$ cat config.mk
export PLATFORM = asap7
export DESIGN_NAME = bg_theme_sequencer
export DESIGN_NICKNAME = d
export VERILOG_FILES = /design/src/rtl/bg_theme_pkg.sv /design/src/rtl/bg_theme_sequencer_counter.sv /design/src/rtl/bg_theme_sequencer.sv
export SDC_FILE = /design/constraint.sdc
export NUM_CORES = 1
export LEC_CHECK = 0
export ABC_AREA = 1
export BUFFER_PORTS_ARGS = -buffer_cell BUFx2_ASAP7_75t_R
export CORE_MARGIN = 0.75
export CORE_UTILIZATION = 57
export CORNER = TC
export DETAILED_ROUTE_END_ITERATION = 16
export GPL_TIMING_DRIVEN = 0
export HOLD_SLACK_MARGIN = 10.0
export PLACE_DENSITY = 0.82
export SETUP_SLACK_MARGIN = 5.0
export SLEW_MARGIN = 10
export SYNTH_ARGS = -nofsm -noshare
export SYNTH_HDL_FRONTEND = slang
export SYNTH_SLANG_ARGS = --single-unit
$ cat constraint.sdc
# times in ps, capacitances in fF
create_clock -name clk -period 468 [get_ports clk]
set_input_delay 0 -clock clk [delete_from_list [all_inputs] [get_ports clk]]
set_output_delay 0 -clock clk [all_outputs]
set_load 2 [all_outputs]
$ cat src/rtl/bg_theme_pkg.sv
// Shared types, theme colour table and the fade helper for the background
// theme sequencer. Colours are RRRGGGBB.
package bg_theme_pkg;

  typedef enum logic [2:0] {
    SHOW     = 3'd0,
    FADE_OUT = 3'd1,
    SWAP     = 3'd2,
    FADE_IN  = 3'd3,
    FLASH    = 3'd4
  } state_t;

  localparam logic [2:0] K_FULL = 3'd7;

  // Theme table, index 0..3: base fill colour and bracket-line colour.
  localparam logic [7:0] THEME_BASE [4] = '{8'h58, 8'h03, 8'hE0, 8'h49};
  localparam logic [7:0] THEME_LINE [4] = '{8'hFF, 8'hFC, 8'h1F, 8'hB6};

  // Dim a colour towards black: level k=7 is full colour, k=0 darkest.
  // Red and green drop by (7-k), blue (2 bits) by half that; clamp at 0.
  function automatic logic [7:0] fade_rgb(input logic [7:0] rgb, input logic [2:0] k);
    logic [2:0] d;
    logic [3:0] r;
    logic [3:0] g;
    logic [2:0] b;
    d = K_FULL - k;
    r = {1'b0, rgb[7:5]} - {1'b0, d};
    g = {1'b0, rgb[4:2]} - {1'b0, d};
    b = {1'b0, rgb[1:0]} - {1'b0, d[2:1]};
    return {(r[3] ? 3'd0 : r[2:0]),
            (g[3] ? 3'd0 : g[2:0]),
            (b[2] ? 2'd0 : b[1:0])};
  endfunction

endpackage

$ cat src/rtl/bg_theme_sequencer_counter.sv
// Frame counter shared by the fade and flash paths. Counts enabled frames
// up to 'limit', then wraps to 0 and raises step_done for that frame.
module bg_frame_step_counter (
  input  logic       clk,
  input  logic       resetN,
  input  logic       clr,
  input  logic       en,
  input  logic [3:0] limit,
  output logic       step_done
);

  logic [3:0] frame_cnt;

  // clear has priority so a restart never also reports a completed step
  assign step_done = en && !clr && (frame_cnt == limit);

  // frame counter register with synchronous clear/wrap
  always_ff @(posedge clk) begin
    if (resetN) begin
      frame_cnt <= 4'd0;
    end else if (clr) begin
      frame_cnt <= 4'd0;
    end else if (en) begin
      frame_cnt <= (frame_cnt == limit) ? 4'd0 : frame_cnt + 4'd1;
    end
  end

endmodule

$ cat src/rtl/bg_theme_sequencer.sv
// Background theme sequencer: supplies base/line colours to the background
// draw block, sequencing level-up theme fades and hit flashes on frame
// boundaries.
//
//   state    | meaning
//   ---------+-----------------------------------------------------------
//   SHOW     | steady theme colours at full level, accepts requests
//   FADE_OUT | dimming k 7->0, one level per FRAMES_PER_STEP frames
//   SWAP     | single cycle, advance theme index
//   FADE_IN  | brightening k 0->7, returns to SHOW with transitionDone
//   FLASH    | base colour inverted for FLASH_FRAMES frames
module bg_theme_sequencer
  import bg_theme_pkg::*;
#(
  parameter int FRAMES_PER_STEP = 4,
  parameter int FLASH_FRAMES    = 6,
  parameter int NUM_THEMES      = 4
) (
  input  logic       clk,
  input  logic       resetN,
  input  logic       startOfFrame,
  input  logic       levelUpReq,
  input  logic       flashReq,
  output logic [7:0] baseRGB,
  output logic [7:0] lineRGB,
  output logic [1:0] themeIdx,
  output logic       busy,
  output logic       transitionDone
);

  localparam logic [3:0] FADE_LIMIT  = 4'(FRAMES_PER_STEP - 1);
  localparam logic [3:0] FLASH_LIMIT = 4'(FLASH_FRAMES - 1);
  localparam logic [1:0] THEME_LAST  = 2'(NUM_THEMES - 1);

  state_t     state_q, state_d;
  logic [2:0] k_q, k_d;
  logic [1:0] theme_q, theme_d;
  logic       pending_q, pending_d;
  logic       done_q, done_d;
  logic       cnt_clr, cnt_en, step_done;
  logic [3:0] cnt_limit;

  assign cnt_en    = startOfFrame &&
                     (state_q inside {FADE_OUT, FADE_IN, FLASH});
  assign cnt_limit = (state_q == FLASH) ? FLASH_LIMIT : FADE_LIMIT;
  assign themeIdx  = theme_q;

  bg_frame_step_counter u_step_cnt (
    .clk       (clk),
    .resetN    (resetN),
    .clr       (cnt_clr),
    .en        (cnt_en),
    .limit     (cnt_limit),
    .step_done (step_done)
  );

  // sequencer state registers
  always_ff @(posedge clk) begin
    if (resetN) begin
      state_q   <= SHOW;
      k_q       <= K_FULL;
      theme_q   <= 2'd0;
      pending_q <= 1'b0;
      done_q    <= 1'b0;
    end else begin
      state_q   <= state_d;
      k_q       <= k_d;
      theme_q   <= theme_d;
      pending_q <= pending_d;
      done_q    <= done_d;
    end
  end

  // next-state logic; a level-up always beats a same-cycle flash request
  always_comb begin
    state_d   = state_q;
    k_d       = k_q;
    theme_d   = theme_q;
    pending_d = pending_q;
    done_d    = 1'b0;
    cnt_clr   = 1'b0;
    unique case (state_q)
      SHOW: begin
        if (startOfFrame && pending_q) begin
          state_d   = FADE_OUT;
          k_d       = K_FULL;
          pending_d = 1'b0;
          cnt_clr   = 1'b1;
        end else if (levelUpReq) begin
          pending_d = 1'b1;
        end else if (flashReq) begin
          state_d = FLASH;
          cnt_clr = 1'b1;
        end
      end
      FADE_OUT: begin
        if (step_done) begin
          if (k_q == 3'd0) state_d = SWAP;
          else             k_d     = k_q - 3'd1;
        end
      end
      SWAP: begin
        theme_d = (theme_q == THEME_LAST) ? 2'd0 : theme_q + 2'd1;
        state_d = FADE_IN;
        k_d     = 3'd0;
        cnt_clr = 1'b1;
      end
      FADE_IN: begin
        if (step_done) begin
          if (k_q == K_FULL) begin
            state_d = SHOW;
            done_d  = 1'b1;
          end else begin
            k_d = k_q + 3'd1;
          end
        end
      end
      FLASH: begin
        if (levelUpReq) pending_d = 1'b1;
        if (flashReq)       cnt_clr = 1'b1;
        else if (step_done) state_d = SHOW;
      end
      default: state_d = SHOW;
    endcase
  end

  // registered colour/status outputs, one clock behind the sequencer state
  always_ff @(posedge clk) begin
    if (resetN) begin
      baseRGB        <= THEME_BASE[0];
      lineRGB        <= THEME_LINE[0];
      busy           <= 1'b0;
      transitionDone <= 1'b0;
    end else begin
      baseRGB        <= (state_q == FLASH) ? ~THEME_BASE[theme_q]
                                           : fade_rgb(THEME_BASE[theme_q], k_q);
      lineRGB        <= fade_rgb(THEME_LINE[theme_q], k_q);
      busy           <= (state_q != SHOW);
      transitionDone <= done_q;
    end
  end

endmodule
==> results of run 1 <==
[kinds of logic after synthesis]
group	synth area share, %
compound gates	22.16
flops	33.14
simple gates	29.62
buf+inv	11.91
fa+ha+maj	1.450
xor+xnor	1.709
[layout by cell type (no fill, tap or decap)]
master / instances
AND2x2: 9
AND3x1: 8
AND4x1: 1
AO21x1: 13
AO221x1: 3
AOI21x1: 15
BUFx10: 1
BUFx12f: 1
BUFx2: 40
BUFx24: 1
BUFx3: 3
BUFx6f: 2
DFFHQNx1: 32
FAx1: 2
INVx1: 43
INVx2: 5
INVx3: 3
NAND2x1: 21
NAND2x2: 8
NAND3x1: 7
NOR2x1: 10
NOR2x2: 5
NOR3x1: 3
OA211x2: 4
OA21x2: 8
OAI21x1: 14
OR3x1: 5
OR4x1: 1
XNOR2x2: 1
XOR2x2: 2
[where the power goes]
| group | internal [mW] | total, mW | switching (mW) |
|---|---|---|---|
| combinational | 0.106 | 0.259 | 0.153 |
| sequential | 0.121 | 0.136 | 0.0150 |
| clock | 0.0418 | 0.0717 | 0.0300 |
[sequential cells by signal, summed over array words and instances, names as in the netlist]
| signal | cells |
|---|---|
| done_q | 1 |
| themeIdx | 2 |
| state_q | 3 |
| pending_q | 1 |
| k_q | 3 |
| busy | 1 |
| baseRGB | 8 |
| transitionDone | 1 |
| lineRGB | 8 |
| u_step_cnt.frame_cnt | 4 |
[per-layer routing]
| metal | vias up | routed length [um] | track usage [%] |
|---|---|---|---|
| M5 | 0 | 17 | 2.797 |
| M7 | - | 0 | 0 |
| M6 | 0 | 0 | 0 |
| M3 | 75 | 202 | 17.06 |
| M4 | 19 | 32 | 2.605 |
| M2 | 1003 | 169 | 18.83 |
| M1 | 801 | - | - |
[final timing paths]
check	start	to	slack (ps)	depth (start not counted)
max	state_q[0]	k_q[2]	147	9
min	startOfFrame	state_q[0]	15	5
max reg2reg	state_q[0]	k_q[2]	147	9
min reg2reg	done_q	transitionDone	49	1
[area by class of cell]
cell class              instances  area (sq um)  area share (%)
multi-input cells             140         15.47           46.84
flip-flops and latches         32         9.331           28.26
repair buffers                 32         2.333           7.064
inverters                      50         2.318           7.020
well taps                      50         1.458           4.415
plain buffers                   9         1.035           3.135
clock buffers                   7         1.006           3.046
clock inverters                 1       0.07290          0.2208
[critical path, cell delays in order, from the launching register on]
cell and delay [ps]:
DFFHQNx1 79, INVx3 24, NAND2x2 32, NOR2x2 26
FAx1 29, XNOR2x2 44, OR3x1 29, NAND2x1 14
AOI21x1 16, NAND2x2 13
[stage by stage]
stage / cell area (sq um) / cells / setup slack, ps
5_1_grt: 33.02 / 321 / 132.7
2_1_floorplan: 28.15 / 231 / 164.5
4_1_cts: 33.02 / 321 / 146.6
3_3_place_gp: 31.36 / 305 / 147.9
3_5_place_dp: 31.36 / 305 / 147.3
6_report: 33.02 / 321 / 146.9
[repair_timing]
item	CTS	global route
hold endpoints to repair	18	0
hold buffers	8	0
setup buffers	0	0
==> results.sh, run 1 <==
export IMPL_outcome="finished clean"
export IMPL_grt_overflow=0
export IMPL_yosysTopAreaCellShare_pct=33.14
export IMPL_ys_seq_area_share_pct=33.14
export IMPL_clk_pin_slew_worst_paths_ps=30
export IMPL_final_nets=277
export IMPL_cts_buffers=5
export IMPL_cts_sinks=32
export IMPL_hold_path_class="in -> reg"
export IMPL_grt_usage_pct=8.523
export IMPL_synth_ff_latch_count=32
export IMPL_clk_latency_ps=53
export IMPL_synth_cell_types=28
export IMPL_ant_nets=0
export IMPL_fp_row_count=25
export IMPL_start_kind="flop"
export IMPL_p_total_uw=466.3
export IMPL_period_share_pct=68.62
export IMPL_crit_arrival_ps=362
export IMPL_die_area_sq_um=72.73
export IMPL_cts_tree="done"
export IMPL_worstSetupPathType="reg -> reg"
export IMPL_synth_common_cells="INVx1, DFFHQNx1, NAND2x1"
export IMPL_slew_headroom_pct=74.32
export IMPL_postCtsResizedCells=0
export IMPL_cts_max_level=2
export IMPL_setup_viol=0
export IMPL_via_count=1898
export IMPL_io_buffers=24
export IMPL_tightest_slew_ps=82.18
export IMPL_holdWs_ps=14.84
export IMPL_cts_buffer_depth=2
export IMPL_firstDrtPassIters=2
export IMPL_synth_top_cells_by_area="DFFHQNx1, INVx1, NAND2x1, AOI21x1, OAI21x1"
export IMPL_synth_most_common_cell="INVx1"
export IMPL_fmax_ghz=3.114
export IMPL_nFillCells=236
export IMPL_cp_end_kind="flop"
export IMPL_synth_flop_cell="DFFHQNx1"
export IMPL_finalMaxSlewViolations=0
export IMPL_viasPerCell=5.913
export IMPL_core_area_sq_um=47.39
export IMPL_ys_async_sr_fraction_pct=0
export IMPL_fin_crit_ps=321.1
export IMPL_grt_first_pass_wirelength_um=767
export IMPL_power_density_mw_per_mm2=14120
export IMPL_wl_per_cell_um=1.315
export IMPL_die_y_um=8.528
export IMPL_grt_max_degree=12
export IMPL_setup_tns_ps=0
export IMPL_rsz0062_at_grt="false"
export IMPL_gp_congestion=0.5029
export IMPL_path_max_fanout=6
export IMPL_area_growth_pct=17.30
export IMPL_drc=0
export IMPL_maxCapViolations=0
export IMPL_die_w_um=8.528
export IMPL_ys_warn_count=1
export IMPL_hold_viol=0
export IMPL_clock_skew_final_ps=5.985
export IMPL_antennaDiodeCount=0
export IMPL_vdd_drop_max_v=0.002755
export IMPL_drive_above_1_share_pct=34.32
export IMPL_synth_top_area_cell="DFFHQNx1"
export IMPL_dp_final_hpwl_um=334
export IMPL_io_pin_count=25
export IMPL_leakage_nw=30.45
export IMPL_grt_pass1_vias=1906
export IMPL_syn_avg_cell_area_sq_um=0.1219
export IMPL_drt_iter0_drc=55
export IMPL_synth_cell_area_sq_um=28.15
export IMPL_synthCells=231
export IMPL_fin_util_pct=69.69
export IMPL_synth_net_count=238
export IMPL_cp_data_required_time_ps=508
export IMPL_root_buffer="BUFx2"
export IMPL_wl_um=422
export IMPL_start_util_pct=59.42
(Power assumes the default switching activity.)
==> run 2: changes to the inputs <==
Clock period 468 ps to 306 ps, I/O delays scaled along.
==> run 2 against run 1 <==
  * Maximum frequency rose by 10%
  * Largest power group unchanged
  * Non-clock buffer count rose by 9
  * Cell count rose by 2.8%
  * Highest routed layer unchanged
  * Largest cell class unchanged
  * Worst setup slack got worse by 130 ps
  * Core utilization rose by 1.8 points
==> results.sh, run 2 (synthesis results as in run 1) <==
export IMPL_outcome="finished clean"
export IMPL_worst_slack_ps=15.08
export IMPL_final_cell_mix="INVx1, BUFx2, DFFHQNx1"
export IMPL_io_buffers=24
export IMPL_power_density_mw_per_mm2=21450
export IMPL_drc=0
export IMPL_grt_usage_pct=8.900
export IMPL_hold_path_class="in -> reg"
export IMPL_start_kind="flop"
export IMPL_nFillCells=242
export IMPL_drive_above_1_share_pct=36.79
export IMPL_period_share_pct=95.07
export IMPL_dp_final_hpwl_um=340
export IMPL_fin_crit_ps=290.9
export IMPL_gp_congestion=0.5071
export IMPL_seq_power_share_pct=28.6
export IMPL_setup_viol=0
export IMPL_clockPowerShare_pct=15.1
export IMPL_cts_buffer_depth=2
export IMPL_post_layout_nonfiller_instances=330
export IMPL_wl_um=455
export IMPL_area_growth_pct=20.35
export IMPL_cp_end_kind="flop"
export IMPL_root_buffer="BUFx2"
export IMPL_tightest_slew_ps=81.36
export IMPL_path_max_fanout=4
export IMPL_crit_chain="INVx3 -> NAND2x2 -> BUFx6f -> INVx2 -> OAI21x1 -> NOR2x2 -> NAND2x2 -> NOR2x2 -> NOR2x2 -> OAI21x1 -> NAND2x2"
export IMPL_p_total_uw=726.7
export IMPL_die_y_um=8.528
export IMPL_worst_path_max_delay_cell="DFFHQNx2"
export IMPL_reg_top3="baseRGB x8, lineRGB x8, u_step_cnt.frame_cnt x4"
export IMPL_antennaDiodeCount=0
export IMPL_die_w_um=8.528
export IMPL_cts_tree="done"
export IMPL_placedInstanceArea_sq_um=31.36
export IMPL_layout_commonest_cell="INVx1"
export IMPL_dp_cells=305
export IMPL_worstSetupPathType="reg -> reg"
export IMPL_grt_max_degree=12
export IMPL_wl_per_cell_um=1.379
export IMPL_clk_latency_ps=52
export IMPL_switching_share_pct=42.20
export IMPL_die_area_sq_um=72.73
export IMPL_grt_pass1_vias=1819
export IMPL_maxCapViolations=0
export IMPL_core_area_sq_um=47.39
export IMPL_firstDrtPassIters=2
export IMPL_pre_cts_ws_ps=-17.56
export IMPL_fmax_ghz=3.437
export IMPL_final_nets=286
export IMPL_hold_viol=0
export IMPL_crit_arrival_ps=331
export IMPL_grt_overflow=0
export IMPL_leakage_nw=32.32
export IMPL_finalMaxSlewViolations=0
export IMPL_rsz0062_at_grt="false"
export IMPL_cts_max_level=2
export IMPL_clock_skew_final_ps=3.830
export IMPL_p_int_uw=420.0
export IMPL_via_count=1947
export IMPL_cp_data_required_time_ps=346
export IMPL_switchingPower_uw=306.7
export IMPL_start_util_pct=59.42
export IMPL_max_stage_delay_ps=77
export IMPL_grt_first_pass_wirelength_um=788
export IMPL_slew_headroom_pct=74.58
export IMPL_ant_nets=0
export IMPL_drt_iter0_drc=61
export IMPL_viasPerCell=5.900
export IMPL_cts_buffers=5
export IMPL_fp_row_count=25
export IMPL_clk_pin_slew_worst_paths_ps=33
export IMPL_stdcell_area_sq_um=33.88
export IMPL_io_pin_count=25
export IMPL_cts_sinks=32
export IMPL_vdd_drop_max_v=0.004491
export IMPL_setup_tns_ps=0
export IMPL_combPwrFrac_pct=56.3
-- run 2: worst paths after layout --
check | slack, ps | cells after the start | endpoint | start
max | 15 | 11 | k_q[0] | state_q[0]
min | 15 | 5 | state_q[0] | startOfFrame
max reg2reg | 15 | 11 | k_q[0] | state_q[0]
min reg2reg | 49 | 1 | transitionDone | done_q
-- run 2: critical path, delay by kind of cell, from the launching register on --
kind,cells,cell delay (ps)
simple gates,6,111
compound gates,2,38
buf+inv,3,48
flops,1,77
-- run 2: metrics by stage --
stage | utilization, % | hold slack [ps]
4_1_cts | 70.58 | 13.52
3_5_place_dp | 66.18 | 36.79
3_3_place_gp | 66.18 | 36.78
5_1_grt | 71.51 | 15.68
6_report | 71.51 | 14.83
2_1_floorplan | - | 9.576
-- run 2: final cells by class --
cell class                      count  area [sq um]  area share, %
Inverter                           50         2.318          6.842
Sequential cell                    32         9.346          27.58
Clock inverter                      1       0.07290         0.2151
Clock buffer                        7         1.006          2.969
Timing Repair Buffer               41         3.178          9.380
Multi-Input combinational cell    140         15.47          45.65
Tap cell                           50         1.458          4.303
Buffer                              9         1.035          3.055
-- run 2: power by group through the flow --
stage | clock, mW | combinational (mW) | sequential, mW
6_report | 0.110 | 0.409 | 0.208
2_1_floorplan | 0 | 0.344 | 0.211
3_5_place_dp | 0 | 0.394 | 0.214
5_1_grt | 0.115 | 0.431 | 0.210
3_3_place_gp | 0 | 0.390 | 0.214
4_1_cts | 0.111 | 0.405 | 0.208
-- run 2: timing repair --
action / CTS / global route
resized for setup: 1 / 0
pin swaps: 1 / 3
endpoints found under the hold margin: 18 / 0
setup buffers: 4 / 5
hold buffers: 8 / 0
endpoints found under the setup margin: 3 / 3
-- run 2: layer usage --
metal | routed length [um] | share of wire (%) | vias up | GRT usage (%)
M5 | 17 | 3.7 | 0 | 2.983
M7 | 0 | 0 | - | 0
M6 | 0 | 0 | 0 | 0
M4 | 40 | 8.8 | 18 | 2.546
M1 | - | - | 819 | -
M2 | 172 | 38 | 1028 | 19.73
M3 | 224 | 49 | 82 | 17.84
==> run 3: changes to the inputs <==
Settings changed: CTS_BUF_LIST set to BUFx4_ASAP7_75t_R.
==> run 3 against run 2 <==
  * Wire length fell by 2.9%
  * Clock skew fell by 0.42 ps
  * Global-route usage fell by 0.21 points
  * Worst hold slack got worse by 1.9 ps
  * Critical endpoint is now k_q[2]
  * Highest routed layer unchanged
==> results.sh, run 3 (synthesis results as in run 1) <==
export IMPL_period_share_pct=95.93
export IMPL_stdcell_area_sq_um=33.39
export IMPL_drt_iter0_drc=38
export IMPL_layout_commonest_cell="INVx1"
export IMPL_cts_buffers=5
export IMPL_dr_wl_m4_um=39
export IMPL_dp_final_hpwl_um=340
export IMPL_worstSetupPathType="reg -> reg"
export IMPL_wl_per_cell_um=1.348
export IMPL_worstHoldPathCells=5
export IMPL_die_w_um=8.528
export IMPL_final_cell_mix="INVx1, BUFx2, DFFHQNx1"
export IMPL_die_y_um=8.528
export IMPL_firstDrtPassIters=2
export IMPL_pre_cts_ws_ps=-17.56
export IMPL_leakage_nw=31.46
export IMPL_wl_um=442
export IMPL_setup_viol=0
export IMPL_path_max_fanout=5
export IMPL_grt_usage_pct=8.689
export IMPL_cp_data_required_time_ps=350
export IMPL_reg2reg_depth=9
export IMPL_finalMaxSlewViolations=0
export IMPL_worst_slack_ps=12.47
export IMPL_cts_buffer_depth=2
export IMPL_critPathBufInv=1
export IMPL_p_int_uw=388.0
export IMPL_root_buffer="BUFx4"
export IMPL_vdd_drop_max_v=0.004271
export IMPL_gp_congestion=0.5071
export IMPL_max_stage_delay_ps=73
export IMPL_crit_arrival_ps=338
export IMPL_maxCapViolations=0
export IMPL_outcome="finished clean"
export IMPL_io_pin_count=25
export IMPL_reg_top3="baseRGB x8, lineRGB x8, u_step_cnt.frame_cnt x4"
export IMPL_grt_pass1_vias=1784
export IMPL_tightest_slew_ps=81.53
export IMPL_ant_nets=0
export IMPL_core_area_sq_um=47.39
export IMPL_clk_latency_ps=55
export IMPL_area_growth_pct=18.59
export IMPL_clk_pin_slew_worst_paths_ps=21
export IMPL_drc=0
export IMPL_grt_max_degree=12
export IMPL_die_area_sq_um=72.73
export IMPL_cp_common_cell="NAND2x2"
export IMPL_wl_m2_um=167
export IMPL_clockPowerShare_pct=11.5
export IMPL_hold_path_class="in -> reg"
export IMPL_cts_tree="done"
export IMPL_drive_above_1_share_pct=36.69
export IMPL_io_buffers=24
export IMPL_slew_headroom_pct=74.52
export IMPL_crit_family="simple AND/OR/NAND/NOR gates"
export IMPL_worst_path_max_delay_cell="DFFHQNx2"
export IMPL_cts_max_level=2
export IMPL_grt_overflow=0
export IMPL_seq_power_share_pct=30.1
export IMPL_fin_crit_ps=293.5
export IMPL_final_nets=284
export IMPL_m3_length_um=216
export IMPL_placedInstanceArea_sq_um=31.36
export IMPL_start_kind="flop"
export IMPL_rsz0062_at_grt="true"
export IMPL_p_total_uw=692.8
export IMPL_hold_viol=0
export IMPL_switching_share_pct=43.99
export IMPL_combPwrFrac_pct=58.4
export IMPL_top_layer_used="M5"
export IMPL_cts_sinks=32
export IMPL_fp_row_count=25
export IMPL_cp_end_kind="flop"
export IMPL_clock_skew_final_ps=3.412
export IMPL_antennaDiodeCount=0
export IMPL_fmax_ghz=3.407
export IMPL_viasPerCell=5.832
export IMPL_grt_first_pass_wirelength_um=776
export IMPL_start_util_pct=59.42
export IMPL_worst_path_stages=9
export IMPL_crit_chain="INVx3 -> NAND2x2 -> NOR2x2 -> FAx1 -> XNOR2x2 -> OR3x1 -> NAND2x1 -> AOI21x1 -> NAND2x2"
export IMPL_switchingPower_uw=304.8
export IMPL_via_count=1913
export IMPL_power_density_mw_per_mm2=20750
## run 3: cell types whose count changed in the layout (fill, tap and decap cells not counted), sizes merged
cell and change:
BUF -4, INV +2
## run 3: power groups by stage
stage               registers, mW  logic [mW]  clock network, mW
floorplan                   0.211       0.344                  0
global placement            0.214       0.390                  0
detailed placement          0.214       0.394                  0
CTS                         0.208       0.402             0.0800
global route                0.211       0.427             0.0854
finish                      0.209       0.405             0.0796
## run 3: final timing paths
path / slack (ps) / to / startpoint
setup reg to reg: 12 / k_q[2] / state_q[0]
hold reg to reg: 49 / transitionDone / done_q
setup / recovery: 12 / k_q[2] / state_q[0]
hold / removal: 13 / state_q[0] / startOfFrame
## run 3: routing by layer
| layer | track usage [%] | vias to the layer above |
|---|---|---|
| M1 | - | 815 |
| M2 | 19.19 | 995 |
| M3 | 17.51 | 84 |
| M4 | 2.546 | 19 |
| M5 | 2.797 | 0 |
| M6 | 0 | 0 |
| M7 | 0 | - |
## run 3: worst register-to-register path: cells and delay by family, from the launching register on
family / cells / stage delay [ps]
AND/OR/NAND/NOR: 5 / 100
flip-flops: 1 / 73
XOR/XNOR: 1 / 45
adder cells (fa/ha/maj): 1 / 29
buffers and inverters: 1 / 20
AO/OA/AOI/OAI: 1 / 16
## run 3: what timing repair did
| action | in CTS | in global routing |
|---|---|---|
| endpoints found under the hold margin | 15 | 0 |
| setup endpoints to repair | 1 | 3 |
| setup buffers | 3 | 5 |
| pin swaps | 1 | 2 |
| gates resized for setup | 1 | 1 |
| gates cloned | 0 | 0 |
| hold buffers | 7 | 0 |
## run 3: final cells by class
cell class,count,area [sq um]
Timing Repair Buffer,39,3.018
Sequential cell,32,9.360
Multi-Input combinational cell,140,15.47
Tap cell,50,1.458
Buffer,9,1.035
Clock inverter,3,0.2187
Inverter,50,2.318
Clock buffer,5,0.5103
Fill cell,255,14.00
## run 3: metrics by stage
stage               util, %  setup TNS, ps  instances  hold slack [ps]
detailed placement    66.18         -17.56        305            36.79
floorplan                 -              0        231            9.576
global route          70.46              0        328            14.95
global placement      66.18         -14.40        305            36.78
finish                70.46              0        328            12.96
CTS                   69.51              0        323            12.00
